The PDK used here is ASAP7 with modified .lib files: the timing, capacitance and power values were changed, while the .lef, .gds and wire RC files are unchanged. All results below are for the modified .lib, and differ from what the original PDK gives.

<file path="config.mk">
export PLATFORM = asap7
export DESIGN_NAME = decoder_scan_ctrl
export DESIGN_NICKNAME = d
export VERILOG_FILES = /design/src/rtl/decoder_scan_pkg.sv /design/src/rtl/decoder_scan_ctrl_mask_next_idx.sv /design/src/rtl/decoder_scan_ctrl.sv
export SDC_FILE = /design/constraint.sdc
export NUM_CORES = 1
export LEC_CHECK = 0
export ABC_AREA = 1
export BUFFER_PORTS_ARGS = -buffer_cell BUFx2_ASAP7_75t_R
export CORE_UTILIZATION = 50
export CORNER = TC
export CTS_BUF_LIST = BUFx8_ASAP7_75t_R
export CTS_CLUSTER_DIAMETER = 25
export DETAILED_ROUTE_END_ITERATION = 16
export GPL_TIMING_DRIVEN = 0
export HOLD_SLACK_MARGIN = 2.0
export PLACE_DENSITY = 0.73
export SLEW_MARGIN = 20
export SYNTH_ARGS = -nofsm -noshare
export SYNTH_HDL_FRONTEND = slang
export SYNTH_HIERARCHICAL = 1
export SYNTH_MINIMUM_KEEP_SIZE = 0
export SYNTH_SLANG_ARGS = --single-unit
export TC_NLDM_LIB_FILES = /design/modified/asap7sc7p5t_AO_RVT_TT_nldm_211120.lib /design/modified/asap7sc7p5t_INVBUF_RVT_TT_nldm_220122.lib /design/modified/asap7sc7p5t_OA_RVT_TT_nldm_211120.lib /design/modified/asap7sc7p5t_SIMPLE_RVT_TT_nldm_211120.lib /design/modified/asap7sc7p5t_SEQ_RVT_TT_nldm_220123.lib
</file>
<file path="constraint.sdc">
# times in ps, capacitances in fF
create_clock -name clk -period 570 [get_ports clk]
set_clock_uncertainty 10 [all_clocks]
set_input_delay 171 -clock clk [delete_from_list [all_inputs] [get_ports clk]]
set_output_delay 171 -clock clk [all_outputs]
set_load 3 [all_outputs]
</file>
<file path="src/rtl/decoder_scan_pkg.sv">
`default_nettype none
// ============================================================================
// Module   : decoder_scan_pkg
// Brief    : Shared sizes and FSM state type for the decoder scan controller.
// Revision : 1.0
// ============================================================================
package decoder_scan_pkg;

    localparam int N_LINES = 8;
    localparam int ADDR_W  = 3;

    typedef enum logic [1:0] {
        IDLE = 2'd0,
        ON   = 2'd1,
        GAP  = 2'd2
    } scan_state_t;

endpackage
`default_nettype wire

</file>
<file path="src/rtl/decoder_scan_ctrl_mask_next_idx.sv">
`default_nettype none
// ============================================================================
// Module   : mask_next_idx
// Brief    : Finds the lowest set mask bit overall and the lowest above cur.
// Revision : 1.0
// ============================================================================
module mask_next_idx
    import decoder_scan_pkg::*;
(
    input  logic [N_LINES-1:0] mask,
    input  logic [ADDR_W-1:0]  cur,
    output logic               found_above,
    output logic [ADDR_W-1:0]  idx_above,
    output logic               any,
    output logic [ADDR_W-1:0]  idx_low
);

    // Descending walk so the last hit written is the lowest qualifying index.
    always_comb begin
        found_above = 1'b0;
        idx_above   = '0;
        any         = 1'b0;
        idx_low     = '0;
        for (int i = N_LINES - 1; i >= 0; i--) begin
            if (mask[i]) begin
                any     = 1'b1;
                idx_low = ADDR_W'(i);
                if (i > int'(cur)) begin
                    found_above = 1'b1;
                    idx_above   = ADDR_W'(i);
                end
            end
        end
    end

endmodule
`default_nettype wire

</file>
<file path="src/rtl/decoder_scan_ctrl.sv">
`default_nettype none
// ============================================================================
// Module   : decoder_scan_ctrl
// Brief    : Walks decoder_3_8 lines in ascending order with dwell and gap.
// Revision : 1.0
// ============================================================================
module decoder_scan_ctrl
    import decoder_scan_pkg::*;
#(
    parameter int unsigned DWELL = 4
) (
    input  logic               clk,
    input  logic               rst,
    input  logic               start,
    input  logic               stop,
    input  logic               cont,
    input  logic [N_LINES-1:0] mask,
    output logic [ADDR_W-1:0]  a,
    output logic               en,
    output logic               busy,
    output logic               done
);

    localparam logic [7:0] c_DWELL_LOAD = 8'(DWELL - 1);

    scan_state_t        r_state;
    scan_state_t        w_state_nxt;
    logic [7:0]         r_cnt;
    logic [7:0]         w_cnt_nxt;
    logic [N_LINES-1:0] r_mask_q;
    logic [N_LINES-1:0] w_mask_nxt;
    logic               r_cont_q;
    logic               w_cont_nxt;
    logic [ADDR_W-1:0]  w_a_nxt;
    logic               w_en_nxt;
    logic               w_busy_nxt;
    logic               w_done_nxt;

    logic               w_q_found;
    logic [ADDR_W-1:0]  w_q_above;
    logic               w_q_any_unused;
    logic [ADDR_W-1:0]  w_q_low_unused;
    logic               w_in_found_unused;
    logic [ADDR_W-1:0]  w_in_above_unused;
    logic               w_in_any;
    logic [ADDR_W-1:0]  w_in_low;

    // Next line inside the latched sweep mask.
    mask_next_idx u_next_q (
        .mask        (r_mask_q),
        .cur         (a),
        .found_above (w_q_found),
        .idx_above   (w_q_above),
        .any         (w_q_any_unused),
        .idx_low     (w_q_low_unused)
    );

    // First line of the live mask, used at start and at every wrap.
    mask_next_idx u_next_in (
        .mask        (mask),
        .cur         ('0),
        .found_above (w_in_found_unused),
        .idx_above   (w_in_above_unused),
        .any         (w_in_any),
        .idx_low     (w_in_low)
    );

    always_ff @(posedge clk) begin
        if (rst) begin
            r_state  <= IDLE;
            r_cnt    <= '0;
            r_mask_q <= '0;
            r_cont_q <= 1'b0;
            a        <= '0;
            en       <= 1'b0;
            busy     <= 1'b0;
            done     <= 1'b0;
        end else begin
            r_state  <= w_state_nxt;
            r_cnt    <= w_cnt_nxt;
            r_mask_q <= w_mask_nxt;
            r_cont_q <= w_cont_nxt;
            a        <= w_a_nxt;
            en       <= w_en_nxt;
            busy     <= w_busy_nxt;
            done     <= w_done_nxt;
        end
    end

    always_comb begin
        w_state_nxt = r_state;
        w_cnt_nxt   = r_cnt;
        w_mask_nxt  = r_mask_q;
        w_cont_nxt  = r_cont_q;
        w_a_nxt     = a;
        w_en_nxt    = en;
        w_done_nxt  = 1'b0;

        if (stop) begin
            w_state_nxt = IDLE;
            w_cnt_nxt   = '0;
            w_a_nxt     = '0;
            w_en_nxt    = 1'b0;
        end else begin
            case (r_state)
                IDLE: begin
                    w_cnt_nxt = '0;
                    w_a_nxt   = '0;
                    w_en_nxt  = 1'b0;
                    if (start) begin
                        if (w_in_any) begin
                            w_mask_nxt  = mask;
                            w_cont_nxt  = cont;
                            w_state_nxt = ON;
                            w_a_nxt     = w_in_low;
                            w_en_nxt    = 1'b1;
                            w_cnt_nxt   = c_DWELL_LOAD;
                        end else begin
                            w_done_nxt = 1'b1;
                        end
                    end
                end
                ON: begin
                    if (r_cnt != 8'd0) begin
                        w_cnt_nxt = r_cnt - 8'd1;
                    end else if (w_q_found) begin
                        w_state_nxt = GAP;
                        w_a_nxt     = w_q_above;
                        w_en_nxt    = 1'b0;
                    end else if (r_cont_q && w_in_any) begin
                        w_mask_nxt  = mask;
                        w_state_nxt = GAP;
                        w_a_nxt     = w_in_low;
                        w_en_nxt    = 1'b0;
                    end else begin
                        // Sweep finished, or a wrap resampled an empty mask.
                        if (r_cont_q) begin
                            w_mask_nxt = mask;
                        end
                        w_state_nxt = IDLE;
                        w_a_nxt     = '0;
                        w_en_nxt    = 1'b0;
                        w_done_nxt  = 1'b1;
                    end
                end
                GAP: begin
                    w_state_nxt = ON;
                    w_en_nxt    = 1'b1;
                    w_cnt_nxt   = c_DWELL_LOAD;
                end
                default: begin
                    w_state_nxt = IDLE;
                    w_cnt_nxt   = '0;
                    w_a_nxt     = '0;
                    w_en_nxt    = 1'b0;
                end
            endcase
        end

        w_busy_nxt = (w_state_nxt != IDLE);
    end

endmodule
`default_nettype wire

</file>
<file path="asap7_excerpts/config.mk">
# Excerpt of asap7/config.mk
# A value set with ?= is a default, which the design's own settings replace.
export DONT_USE_CELLS          = *x1p*_ASAP7* *xp*_ASAP7*
export DONT_USE_CELLS          += SDF* ICG*
export MIN_ROUTING_LAYER       ?= M2
export MIN_CLK_ROUTING_LAYER   ?= M4
export MAX_ROUTING_LAYER       ?= M7
</file>
<file path="asap7_excerpts/tech.lef">
# Excerpt of asap7/lef/asap7_tech_1x_201209.lef
LAYER M2
  TYPE ROUTING ;
  DIRECTION HORIZONTAL ;
  WIDTH 0.018 ;
  PITCH 0.045 0.036 ;
END M2
LAYER M3
  TYPE ROUTING ;
  DIRECTION VERTICAL ;
  PITCH 0.036 ;
  WIDTH 0.018 ;
END M3
LAYER M4
  TYPE ROUTING ;
  DIRECTION HORIZONTAL ;
  PITCH 0.048 ;
  WIDTH 0.024 ;
END M4
LAYER M5
  TYPE ROUTING ;
  DIRECTION VERTICAL ;
  PITCH 0.048 ;
  WIDTH 0.024 ;
END M5
LAYER M6
  TYPE ROUTING ;
  DIRECTION HORIZONTAL ;
  PITCH 0.064 ;
  WIDTH 0.032 ;
END M6
LAYER M7
  TYPE ROUTING ;
  DIRECTION VERTICAL ;
  PITCH 0.064 ;
  WIDTH 0.032 ;
  TYPE ROUTING ;
  DIRECTION VERTICAL ;
END M7
# Excerpt of asap7/lef/asap7sc7p5t_28_R_1x_220121a.lef
SITE asap7sc7p5t
  CLASS CORE ;
  SIZE 0.054 BY 0.270 ;
END asap7sc7p5t
</file>
<file path="asap7_excerpts/setRC.tcl">
# Excerpt of asap7/setRC.tcl
# kohm/um and fF/um, for estimates until the routed wires are extracted.
set_layer_rc -layer M2 -resistance 4.62311E-02 -capacitance 1.84542E-01
set_layer_rc -layer M3 -resistance 3.63251E-02 -capacitance 1.53955E-01
set_layer_rc -layer M4 -resistance 2.03083E-02 -capacitance 1.89434E-01
set_layer_rc -layer M5 -resistance 1.93005E-02 -capacitance 1.71593E-01
set_layer_rc -layer M6 -resistance 1.18619E-02 -capacitance 1.76146E-01
set_layer_rc -layer M7 -resistance 1.25311E-02 -capacitance 1.47030E-01
set_wire_rc -signal -resistance 3.23151E-02 -capacitance 1.73323E-01
set_wire_rc -clock -resistance 5.13971E-02 -capacitance 1.44549E-01
</file>
<file path="asap7_excerpts/modified/cells.lib">
/* modified .lib: these are not the original PDK's values */
/* An excerpt, not the whole library; the values are the modified ones that the flow read. It holds,
   for a selection of cell families, the type with the most total area after synthesis. It also
   covers part of the worst setup path after synthesis. Some of that path's arcs have their delay
   table, with only the index points near the path's slews and loads. Further tables are examples,
   with their first few index points only. All files have the units and conditions of the first.
   Other cells, attributes and tables are omitted. */
/* /design/modified/asap7sc7p5t_AO_RVT_TT_nldm_211120.lib (modified) */
library (asap7sc7p5t_AO_RVT_TT_nldm_211120) {
  delay_model : table_lookup;
  capacitive_load_unit (1,ff);
  leakage_power_unit : "1pW";
  time_unit : "1ps";
  voltage_unit : "1V";
  nom_voltage : 0.7;
  lu_table_template (delay_template_7x7_x1) {
    variable_1 : input_net_transition;
    variable_2 : total_output_net_capacitance;
  }
  cell (AO21x1_ASAP7_75t_R) {
    area : 0.08748;
    leakage_power () {
      value : 192.919;
    }
    pin (Y) {
      direction : output;
      function : "(A1 * A2) + (B)";
      max_capacitance : 46.08;
    }
    pin (A1) {
      direction : input;
      capacitance : 0.783995;
      rise_capacitance : 0.783995;
      fall_capacitance : 0.771945;
    }
    pin (A2) {
      direction : input;
      capacitance : 0.803728;
      rise_capacitance : 0.803728;
      fall_capacitance : 0.80315;
    }
    pin (B) {
      direction : input;
      capacitance : 0.804739;
      rise_capacitance : 0.795959;
      fall_capacitance : 0.804739;
    }
  }
  cell (AOI21x1_ASAP7_75t_R) {
    area : 0.11664;
    pin (Y) {
      direction : output;
      function : "(!A1 * !B) + (!A2 * !B)";
      max_capacitance : 23.04;
      timing () {
        related_pin : "A2";
        timing_sense : negative_unate;
        timing_type : combinational;
        cell_rise (delay_template_7x7_x1) {
          index_1 ("20, 40, 80");
          index_2 ("0.72, 1.44, 2.88, 5.76");
          values ( \
            "17.6454, 21.4621, 28.5215, 42.4934", \
            "22.0955, 26.6951, 34.7985, 49.151", \
            "28.4028, 34.1454, 44.308, 61.2043" \
          );
        }
      }
    }
    pin (A1) {
      direction : input;
      capacitance : 1.56865;
      rise_capacitance : 1.54935;
      fall_capacitance : 1.56865;
    }
    pin (A2) {
      direction : input;
      capacitance : 1.35824;
      rise_capacitance : 1.35824;
      fall_capacitance : 1.35708;
    }
    pin (B) {
      direction : input;
      capacitance : 1.59946;
      rise_capacitance : 1.59946;
      fall_capacitance : 1.59668;
    }
  }
}
/* /design/modified/asap7sc7p5t_INVBUF_RVT_TT_nldm_220122.lib (modified) */
library (asap7sc7p5t_INVBUF_RVT_TT_nldm_211120) {
  lu_table_template (delay_template_7x7_x1) {
    variable_1 : input_net_transition;
    variable_2 : total_output_net_capacitance;
  }
  power_lut_template (power_template_7x7_x1) {
    variable_1 : input_transition_time;
    variable_2 : total_output_net_capacitance;
  }
  cell (BUFx12f_ASAP7_75t_R) {
    area : 0.26244;
    leakage_power () {
      value : 1645.28;
    }
    pin (Y) {
      direction : output;
      function : "A";
      max_capacitance : 368.64;
    }
    pin (A) {
      direction : input;
      capacitance : 2.97546;
      rise_capacitance : 2.97546;
      fall_capacitance : 2.97359;
    }
  }
  cell (BUFx3_ASAP7_75t_R) {
    area : 0.08748;
    pin (Y) {
      direction : output;
      function : "A";
      max_capacitance : 92.16;
      timing () {
        related_pin : "A";
        timing_sense : positive_unate;
        timing_type : combinational;
        cell_fall (delay_template_7x7_x1) {
          index_1 ("5, 10, 20");
          index_2 ("2.88, 5.76, 11.52");
          values ( \
            "19.244, 23.0779, 29.8609", \
            "20.9777, 24.8101, 31.6161", \
            "24.7211, 28.5323, 35.1656" \
          );
        }
      }
    }
    pin (A) {
      direction : input;
      capacitance : 0.799579;
      rise_capacitance : 0.799579;
      fall_capacitance : 0.799549;
    }
  }
  cell (INVx1_ASAP7_75t_R) {
    area : 0.04374;
    leakage_power () {
      value : 86.97;
    }
    pin (Y) {
      direction : output;
      function : "!A";
      max_capacitance : 46.08;
      timing () {
        related_pin : "A";
        timing_sense : negative_unate;
        timing_type : combinational;
        cell_rise (delay_template_7x7_x1) {
          index_1 ("5, 10");
          index_2 ("0.72, 1.44, 2.88");
          values ( \
            "5.66386, 8.06982, 12.7719", \
            "7.13348, 9.52504, 14.1966" \
          );
        }
      }
      internal_power () {
        related_pin : "A";
        rise_power (power_template_7x7_x1) {
          index_1 ("5, 10");
          index_2 ("0.72, 1.44");
          values ( \
            "0.0972608, 0.0998056", \
            "0.0929896, 0.0953904" \
          );
        }
      }
    }
    pin (A) {
      direction : input;
      capacitance : 0.700519;
      rise_capacitance : 0.700519;
      fall_capacitance : 0.700201;
    }
  }
}
/* /design/modified/asap7sc7p5t_OA_RVT_TT_nldm_211120.lib (modified) */
library (asap7sc7p5t_OA_RVT_TT_nldm_211120) {
  lu_table_template (delay_template_7x7_x1) {
    variable_1 : input_net_transition;
    variable_2 : total_output_net_capacitance;
  }
  cell (OAI21x1_ASAP7_75t_R) {
    area : 0.11664;
    leakage_power () {
      value : 270.364;
    }
    pin (Y) {
      direction : output;
      function : "(!A1 * !A2) + (!B)";
      max_capacitance : 46.08;
      timing () {
        related_pin : "A1";
        timing_sense : negative_unate;
        timing_type : combinational;
        cell_rise (delay_template_7x7_x1) {
          index_1 ("5, 10");
          index_2 ("0.72, 1.44, 2.88");
          values ( \
            "10.4349, 13.3132, 19.0256", \
            "11.9671, 14.8743, 20.6227" \
          );
        }
      }
    }
    pin (A1) {
      direction : input;
      capacitance : 1.37938;
      rise_capacitance : 1.37938;
      fall_capacitance : 1.36034;
    }
    pin (A2) {
      direction : input;
      capacitance : 1.1811;
      rise_capacitance : 1.1811;
      fall_capacitance : 1.181;
    }
    pin (B) {
      direction : input;
      capacitance : 1.55086;
      rise_capacitance : 1.5482;
      fall_capacitance : 1.55086;
    }
  }
}
/* /design/modified/asap7sc7p5t_SIMPLE_RVT_TT_nldm_211120.lib (modified) */
library (asap7sc7p5t_SIMPLE_RVT_TT_nldm_211120) {
  lu_table_template (delay_template_7x7_x1) {
    variable_1 : input_net_transition;
    variable_2 : total_output_net_capacitance;
  }
  power_lut_template (power_template_7x7_x1) {
    variable_1 : input_transition_time;
    variable_2 : total_output_net_capacitance;
  }
  cell (AND3x1_ASAP7_75t_R) {
    area : 0.08748;
    leakage_power () {
      value : 91.6916;
    }
    pin (Y) {
      direction : output;
      function : "(A * B * C)";
      max_capacitance : 46.08;
      timing () {
        related_pin : "A";
        timing_sense : positive_unate;
        timing_type : combinational;
        cell_rise (delay_template_7x7_x1) {
          index_1 ("5, 10, 20");
          index_2 ("0.72, 1.44, 2.88");
          values ( \
            "23.8745, 27.9973, 35.0481", \
            "25.2869, 29.4613, 36.4311", \
            "28.411, 32.4653, 39.5038" \
          );
        }
      }
    }
    pin (A) {
      direction : input;
      capacitance : 0.631038;
      rise_capacitance : 0.630339;
      fall_capacitance : 0.631038;
    }
    pin (B) {
      direction : input;
      capacitance : 0.591726;
      rise_capacitance : 0.591726;
      fall_capacitance : 0.578978;
    }
    pin (C) {
      direction : input;
      capacitance : 0.59095;
      rise_capacitance : 0.59095;
      fall_capacitance : 0.577026;
    }
  }
  cell (NAND2x1_ASAP7_75t_R) {
    area : 0.08748;
    leakage_power () {
      value : 181.559;
    }
    pin (Y) {
      direction : output;
      function : "(!A) + (!B)";
      max_capacitance : 46.08;
      timing () {
        related_pin : "A";
        timing_sense : negative_unate;
        timing_type : combinational;
        cell_fall (delay_template_7x7_x1) {
          index_1 ("20, 40, 80");
          index_2 ("0.72, 1.44, 2.88");
          values ( \
            "8.29663, 10.2499, 13.7184", \
            "10.3135, 12.7211, 16.7755", \
            "12.7025, 16.0001, 21.1889" \
          );
        }
      }
      internal_power () {
        related_pin : "B";
        rise_power (power_template_7x7_x1) {
          index_1 ("5, 10, 20");
          index_2 ("0.72, 1.44");
          values ( \
            "0.131849, 0.137093", \
            "0.126662, 0.130771", \
            "0.12153, 0.124657" \
          );
        }
      }
    }
    pin (A) {
      direction : input;
      capacitance : 1.14861;
      rise_capacitance : 1.14861;
      fall_capacitance : 1.10661;
    }
    pin (B) {
      direction : input;
      capacitance : 1.14878;
      rise_capacitance : 1.14706;
      fall_capacitance : 1.14878;
    }
  }
  cell (NOR2x2_ASAP7_75t_R) {
    area : 0.1458;
    leakage_power () {
      value : 311.839;
    }
    pin (Y) {
      direction : output;
      function : "(!A * !B)";
      max_capacitance : 92.16;
      timing () {
        related_pin : "B";
        timing_sense : negative_unate;
        timing_type : combinational;
        cell_fall (delay_template_7x7_x1) {
          index_1 ("20, 40, 80");
          index_2 ("11.52, 23.04, 46.08");
          values ( \
            "26.4943, 43.3849, 77.0571", \
            "32.9468, 49.762, 83.3788", \
            "43.9986, 62.941, 96.6933" \
          );
        }
      }
    }
    pin (A) {
      direction : input;
      capacitance : 2.33626;
      rise_capacitance : 2.25379;
      fall_capacitance : 2.33626;
    }
    pin (B) {
      direction : input;
      capacitance : 2.4815;
      rise_capacitance : 2.4815;
      fall_capacitance : 2.47266;
    }
  }
  cell (OR3x1_ASAP7_75t_R) {
    area : 0.08748;
    leakage_power () {
      value : 169.913;
    }
    pin (Y) {
      direction : output;
      function : "(A) + (B) + (C)";
      max_capacitance : 46.08;
    }
    pin (A) {
      direction : input;
      capacitance : 0.561934;
      rise_capacitance : 0.561934;
      fall_capacitance : 0.559941;
    }
    pin (B) {
      direction : input;
      capacitance : 0.525409;
      rise_capacitance : 0.514656;
      fall_capacitance : 0.525409;
    }
    pin (C) {
      direction : input;
      capacitance : 0.525681;
      rise_capacitance : 0.513924;
      fall_capacitance : 0.525681;
    }
  }
  cell (OR4x1_ASAP7_75t_R) {
    area : 0.10206;
    pin (Y) {
      direction : output;
      function : "(A) + (B) + (C) + (D)";
      max_capacitance : 46.08;
      timing () {
        related_pin : "A";
        timing_sense : positive_unate;
        timing_type : combinational;
        cell_fall (delay_template_7x7_x1) {
          index_1 ("10, 20");
          index_2 ("0.72, 1.44, 2.88");
          values ( \
            "32.5444, 36.6141, 43.2247", \
            "34.8746, 38.9533, 45.5377" \
          );
        }
      }
    }
    pin (A) {
      direction : input;
      capacitance : 0.566366;
      rise_capacitance : 0.566366;
      fall_capacitance : 0.562873;
    }
    pin (B) {
      direction : input;
      capacitance : 0.524262;
      rise_capacitance : 0.51402;
      fall_capacitance : 0.524262;
    }
    pin (C) {
      direction : input;
      capacitance : 0.520388;
      rise_capacitance : 0.510178;
      fall_capacitance : 0.520388;
    }
    pin (D) {
      direction : input;
      capacitance : 0.53887;
      rise_capacitance : 0.527052;
      fall_capacitance : 0.53887;
    }
  }
  cell (TIELOx1_ASAP7_75t_R) {
    area : 0.04374;
    leakage_power () {
      value : 1.82115;
    }
    pin (L) {
      direction : output;
      function : "0";
    }
  }
  cell (XNOR2x2_ASAP7_75t_R) {
    area : 0.16038;
    leakage_power () {
      value : 404.478;
    }
    pin (Y) {
      direction : output;
      function : "(A * B) + (!A * !B)";
      max_capacitance : 92.16;
      timing () {
        related_pin : "A";
        timing_sense : positive_unate;
        timing_type : combinational;
        when : "B";
        cell_rise (delay_template_7x7_x1) {
          index_1 ("5, 10");
          index_2 ("1.44, 2.88");
          values ( \
            "18.3222, 21.4143", \
            "19.2882, 22.3799" \
          );
        }
      }
    }
    pin (A) {
      direction : input;
      capacitance : 1.25472;
      rise_capacitance : 1.24923;
      fall_capacitance : 1.25472;
    }
    pin (B) {
      direction : input;
      capacitance : 1.21305;
      rise_capacitance : 1.21305;
      fall_capacitance : 1.07814;
    }
  }
}
/* /design/modified/asap7sc7p5t_SEQ_RVT_TT_nldm_220123.lib (modified) */
library (asap7sc7p5t_SEQ_RVT_TT_nldm_220123) {
  lu_table_template (delay_template_7x7) {
    variable_1 : input_net_transition;
    variable_2 : total_output_net_capacitance;
  }
  power_lut_template (passive_power_template_7x1) {
    variable_1 : input_transition_time;
  }
  cell (DFFHQNx1_ASAP7_75t_R) {
    area : 0.2916;
    leakage_power () {
      value : 312.442;
    }
    pin (QN) {
      direction : output;
      function : "IQN";
      max_capacitance : 46.08;
      timing () {
        related_pin : "CLK";
        timing_sense : non_unate;
        timing_type : rising_edge;
        cell_rise (delay_template_7x7) {
          index_1 ("5, 10, 20");
          index_2 ("0.72, 1.44");
          values ( \
            "42.6659, 47.1002", \
            "44.2363, 48.6756", \
            "47.2013, 51.642" \
          );
        }
      }
    }
    pin (CLK) {
      direction : input;
      capacitance : 0.545946;
      rise_capacitance : 0.545637;
      fall_capacitance : 0.545946;
      internal_power () {
        when : "(!D * !QN)";
        fall_power (passive_power_template_7x1) {
          index_1 ("5, 10, 20");
          values ( \
            "0.56236, 0.558997, 0.553216" \
          );
        }
      }
    }
    pin (D) {
      direction : input;
      capacitance : 0.642645;
      rise_capacitance : 0.642645;
      fall_capacitance : 0.639062;
    }
    ff (IQN,IQNN) {
      clocked_on : "CLK";
      next_state : "!D";
    }
  }
}
</file>
Results with the modified .lib:
---- Use of the excerpt's cells after synthesis ----
cells by type
  cell              number  area (um^2)
  DFFHQNx1          25      7.290
  NAND2x1           76      6.648
  INVx1             70      3.062
  OAI21x1           17      1.983
  NOR2x2            13      1.895
  AO21x1            8       0.700
  AND3x1            7       0.612
  OR3x1             7       0.612
  XNOR2x2           2       0.321
  OR4x1             3       0.306
  BUFx12f           1       0.262
  AOI21x1           2       0.233
  BUFx3             1       0.087
  TIELOx1           1       0.044
  other types (11)  80      8.763
  total             313     32.820

---- Cell delays on the worst setup path before layout ----
No wires, ideal clock.
start of the path
  path kind ............................... input-to-reg
  input arrival ........................... 171.0 ps
arc by arc
  cell     timing arc  transitions  slew at the input (ps)  fanout  output load (fF)  arc delay (ps)
  INVx1    A->Y        fall->rise   0.0                     2       2.70              10.7
  NAND2x1  A->Y        rise->fall   21.0                    2       1.36              10.2
  OR3x1    A->Y        fall->fall   10.4                    2       1.79              31.9
  OR4x1    A->Y        fall->fall   19.1                    1       0.80              35.1
  BUFx3    A->Y        fall->fall   14.6                    7       8.14              29.3
  AOI21x1  A2->Y       fall->rise   23.1                    1       2.48              27.5
  NOR2x2   B->Y        rise->fall   39.3                    9       14.37             36.9
  NAND2x2  B->Y        fall->rise   50.3                    8       9.18              31.5
  NAND2x1  B->Y        rise->fall   40.0                    1       1.35              12.8
  INVx2    A->Y        fall->rise   14.9                    1       2.25              9.5
  NOR2x2   A->Y        rise->fall   11.1                    1       0.64              8.5
end of the path
  arrival ................................. 414.9 ps
  data required time ...................... 554.6 ps
  slack ................................... 139.7 ps

Results with the modified .lib:
==> results.py <==
metrics = {
    "power_and_ir_drop": {
        "finalPower_w": 0.000130,
        "switching_share_pct": 39.4,
        "combPwrFrac_pct": 31.7,
        "leakage_nw": 42.5,
        "internal_power_w": 0.0000787,
        "p_per_area_nw_per_um2": 4250,
        "p_sw_w": 0.0000512,
        "pwr-share-clk_pct": 26.8,
        "irDropWorstVdd_mv": 1.47,
        "pwr-share-seq_pct": 41.5,
    },
    "finish": {
        "area_growth_pct": 12.7,
        "nNetsFinal": 285,
        "design_area_sq_um": 30.6,
        "finalNonFillerCells": 325,
        "insertedDiodeCount": 0,
        "drive_above_1_share_pct": 24.4,
    },
    "sta": {
        "setup_viol": 0,
        "hold_viol_final": 0,
        "timing.fmax_ghz": 2.44,
        "slew_headroom_pct": 70.3,
        "period_needed_ps": 409,
        "finalCritPeriodShare_pct": 71.8,
        "whs_ps": 51.1,
        "fin_tns_setup_ps": 0,
        "tightest_slew_ps": 94.9,
        "slew_violations": 0,
        "grt_setup_unrepaired": "no",
    },
    "drt": {
        "wl_per_cell_microns": 1.17,
        "firstDrtPassIters": 2,
        "ant_nets": 0,
        "routed_wl_microns": 380,
        "drc_errors": 0,
        "drt_iter0_markers": 20,
        "via_count": 1677,
        "viasPerCell": 5.16,
    },
    "critical_path": {
        "critPathMaxFanout": 8,
        "cp_slowest_cell": "OR4x1",
        "slowest_delay_ps": 36,
        "crit_chain": "BUFx2 -> INVx1 -> NAND2x1 -> OR3x1 -> OR4x1 -> BUFx3 -> AOI21x1 -> NOR2x2 -> NAND2x2 -> NAND2x1 -> INVx2 -> NOR2x2",
        "endpoint_kind": "register",
        "worstPathRequired_ps": 605,
        "crit_path_start_kind": "primary input",
        "criticalPathCategory": "primary input to register",
        "crit_arrival_ps": 444,
    },
    "die": {
        "rows": 27,
        "boundaryPins": 19,
        "die_area_sq_um": 87.8,
        "die_width_microns": 9.37,
        "initial_core_util_pct": 50.7,
        "die_h_microns": 9.37,
        "core-area_sq_um": 53.5,
    },
    "cts": {
        "cts_hold_buf": 0,
        "cts_buffers": 3,
        "postCtsSetupRepairBufs": 0,
        "cts_resized": 0,
        "clock-root-buffer": "BUFx8",
        "path_clk_slew_ps": 20,
        "htree_levels": 1,
        "clock_latency_ps": 49,
        "cts_tree": "done",
        "cts_sinks": 24,
        "clock_path_buffers": 2,
    },
    "place": {
        "placed_area_sq_um": 30.0,
        "portBuffers": 18,
        "dpl.hpwl_microns": 315,
        "finalWeightedCongestion": 0.495,
        "placed_cells": 321,
    },
    "synth": {
        "syn_inst": 250,
        "netlist_area_sq_um": 27.2,
        "yosysWarnings": 34,
        "avgSynthCellArea_sq_um": 0.109,
    },
    "grt": {
        "grt-ovfl-total": 0,
        "first_global_vias": 1699,
        "grt_pass1_wl_microns": 685,
        "grt_max_degree": 15,
        "grtUsageTotal_pct": 5.94,
    },
    "flow_run": {
        "maxCapViolCount": 0,
    },
    "status": {
        "status": "completed",
    },
    "worst_hold_path": {
        "hold_path.class": "register to register",
    },
}
power groups by stage:
stage	sequential [W]	clock (W)	combinational, W
floorplan	0.0000556	0	0.0000362
global placement	0.0000558	0	0.0000411
detailed placement	0.0000558	0	0.0000413
CTS	0.0000539	0.0000355	0.0000415
global route	0.0000540	0.0000366	0.0000436
finish	0.0000539	0.0000348	0.0000412
worst paths after layout:
path | end | depth (start not counted) | slack (ps) | from
worst min-delay path | r_cnt[7] | 2 | 51 | r_cnt[7]
worst max register to register | r_mask_q[7] | 15 | 213 | a[1]
worst min register to register | r_cnt[7] | 2 | 51 | r_cnt[7]
worst max-delay path | r_mask_q[7] | 12 | 161 | mask[3]
registers in the layout, summed over array words and instances, names as in the netlist:
name,cells
en,1
done,1
r_mask_q,7
r_state,2
r_cont_q,1
r_cnt,8
a,3
busy,1
stage by stage:
step,worst slack (ps),util [%]
after floorplan,146,-
after global placement,111,56.0
after detailed placement,110,56.0
after CTS,159,57.2
after global routing,150,57.2
final,161,57.2
per-layer routing:
layer  share of wire [%]  wire length (microns)  global-route usage (%)
M2                    48                    181                    14.4
M4                   4.2                     16                    1.50
M6                     0                      0                       0
M3                    45                    170                    11.1
M7                     0                      0                       0
M5                   2.9                     11                    1.91
layout by cell type (no fill, tap or decap), types with 2 or more instances in the layout:
master,n
XNOR2x2,2
AOI21x1,2
OR4x1,2
XOR2x2,2
AND4x1,3
INVx1,56
NAND2x2,8
OR3x1,4
OR2x2,2
BUFx2,19
OAI21x1,13
DFFHQNx1,24
NAND2x1,57
INVx2,13
BUFx8,3
AND3x1,6
AO21x1,7
NAND3x1,15
NOR2x2,11
NOR2x1,16
cell type report:
type / count / area [sq um]
Buffer: 4 / 0.569
Clock buffer: 3 / 0.525
Clock inverter: 1 / 0.0729
Fill cell: 340 / 22.9
Inverter: 69 / 3.21
Multi-Input combinational cell: 152 / 16.3
Sequential cell: 24 / 7.00
Tap cell: 54 / 1.57
Timing Repair Buffer: 18 / 1.31
critical path, delay by kind of cell:
family                 cells  cell delay (ps)
and+or+nand+nor            7              168
buffers and inverters      4               72
AOI/OAI and AO/OA          1               29
(Power assumes the default switching activity.)
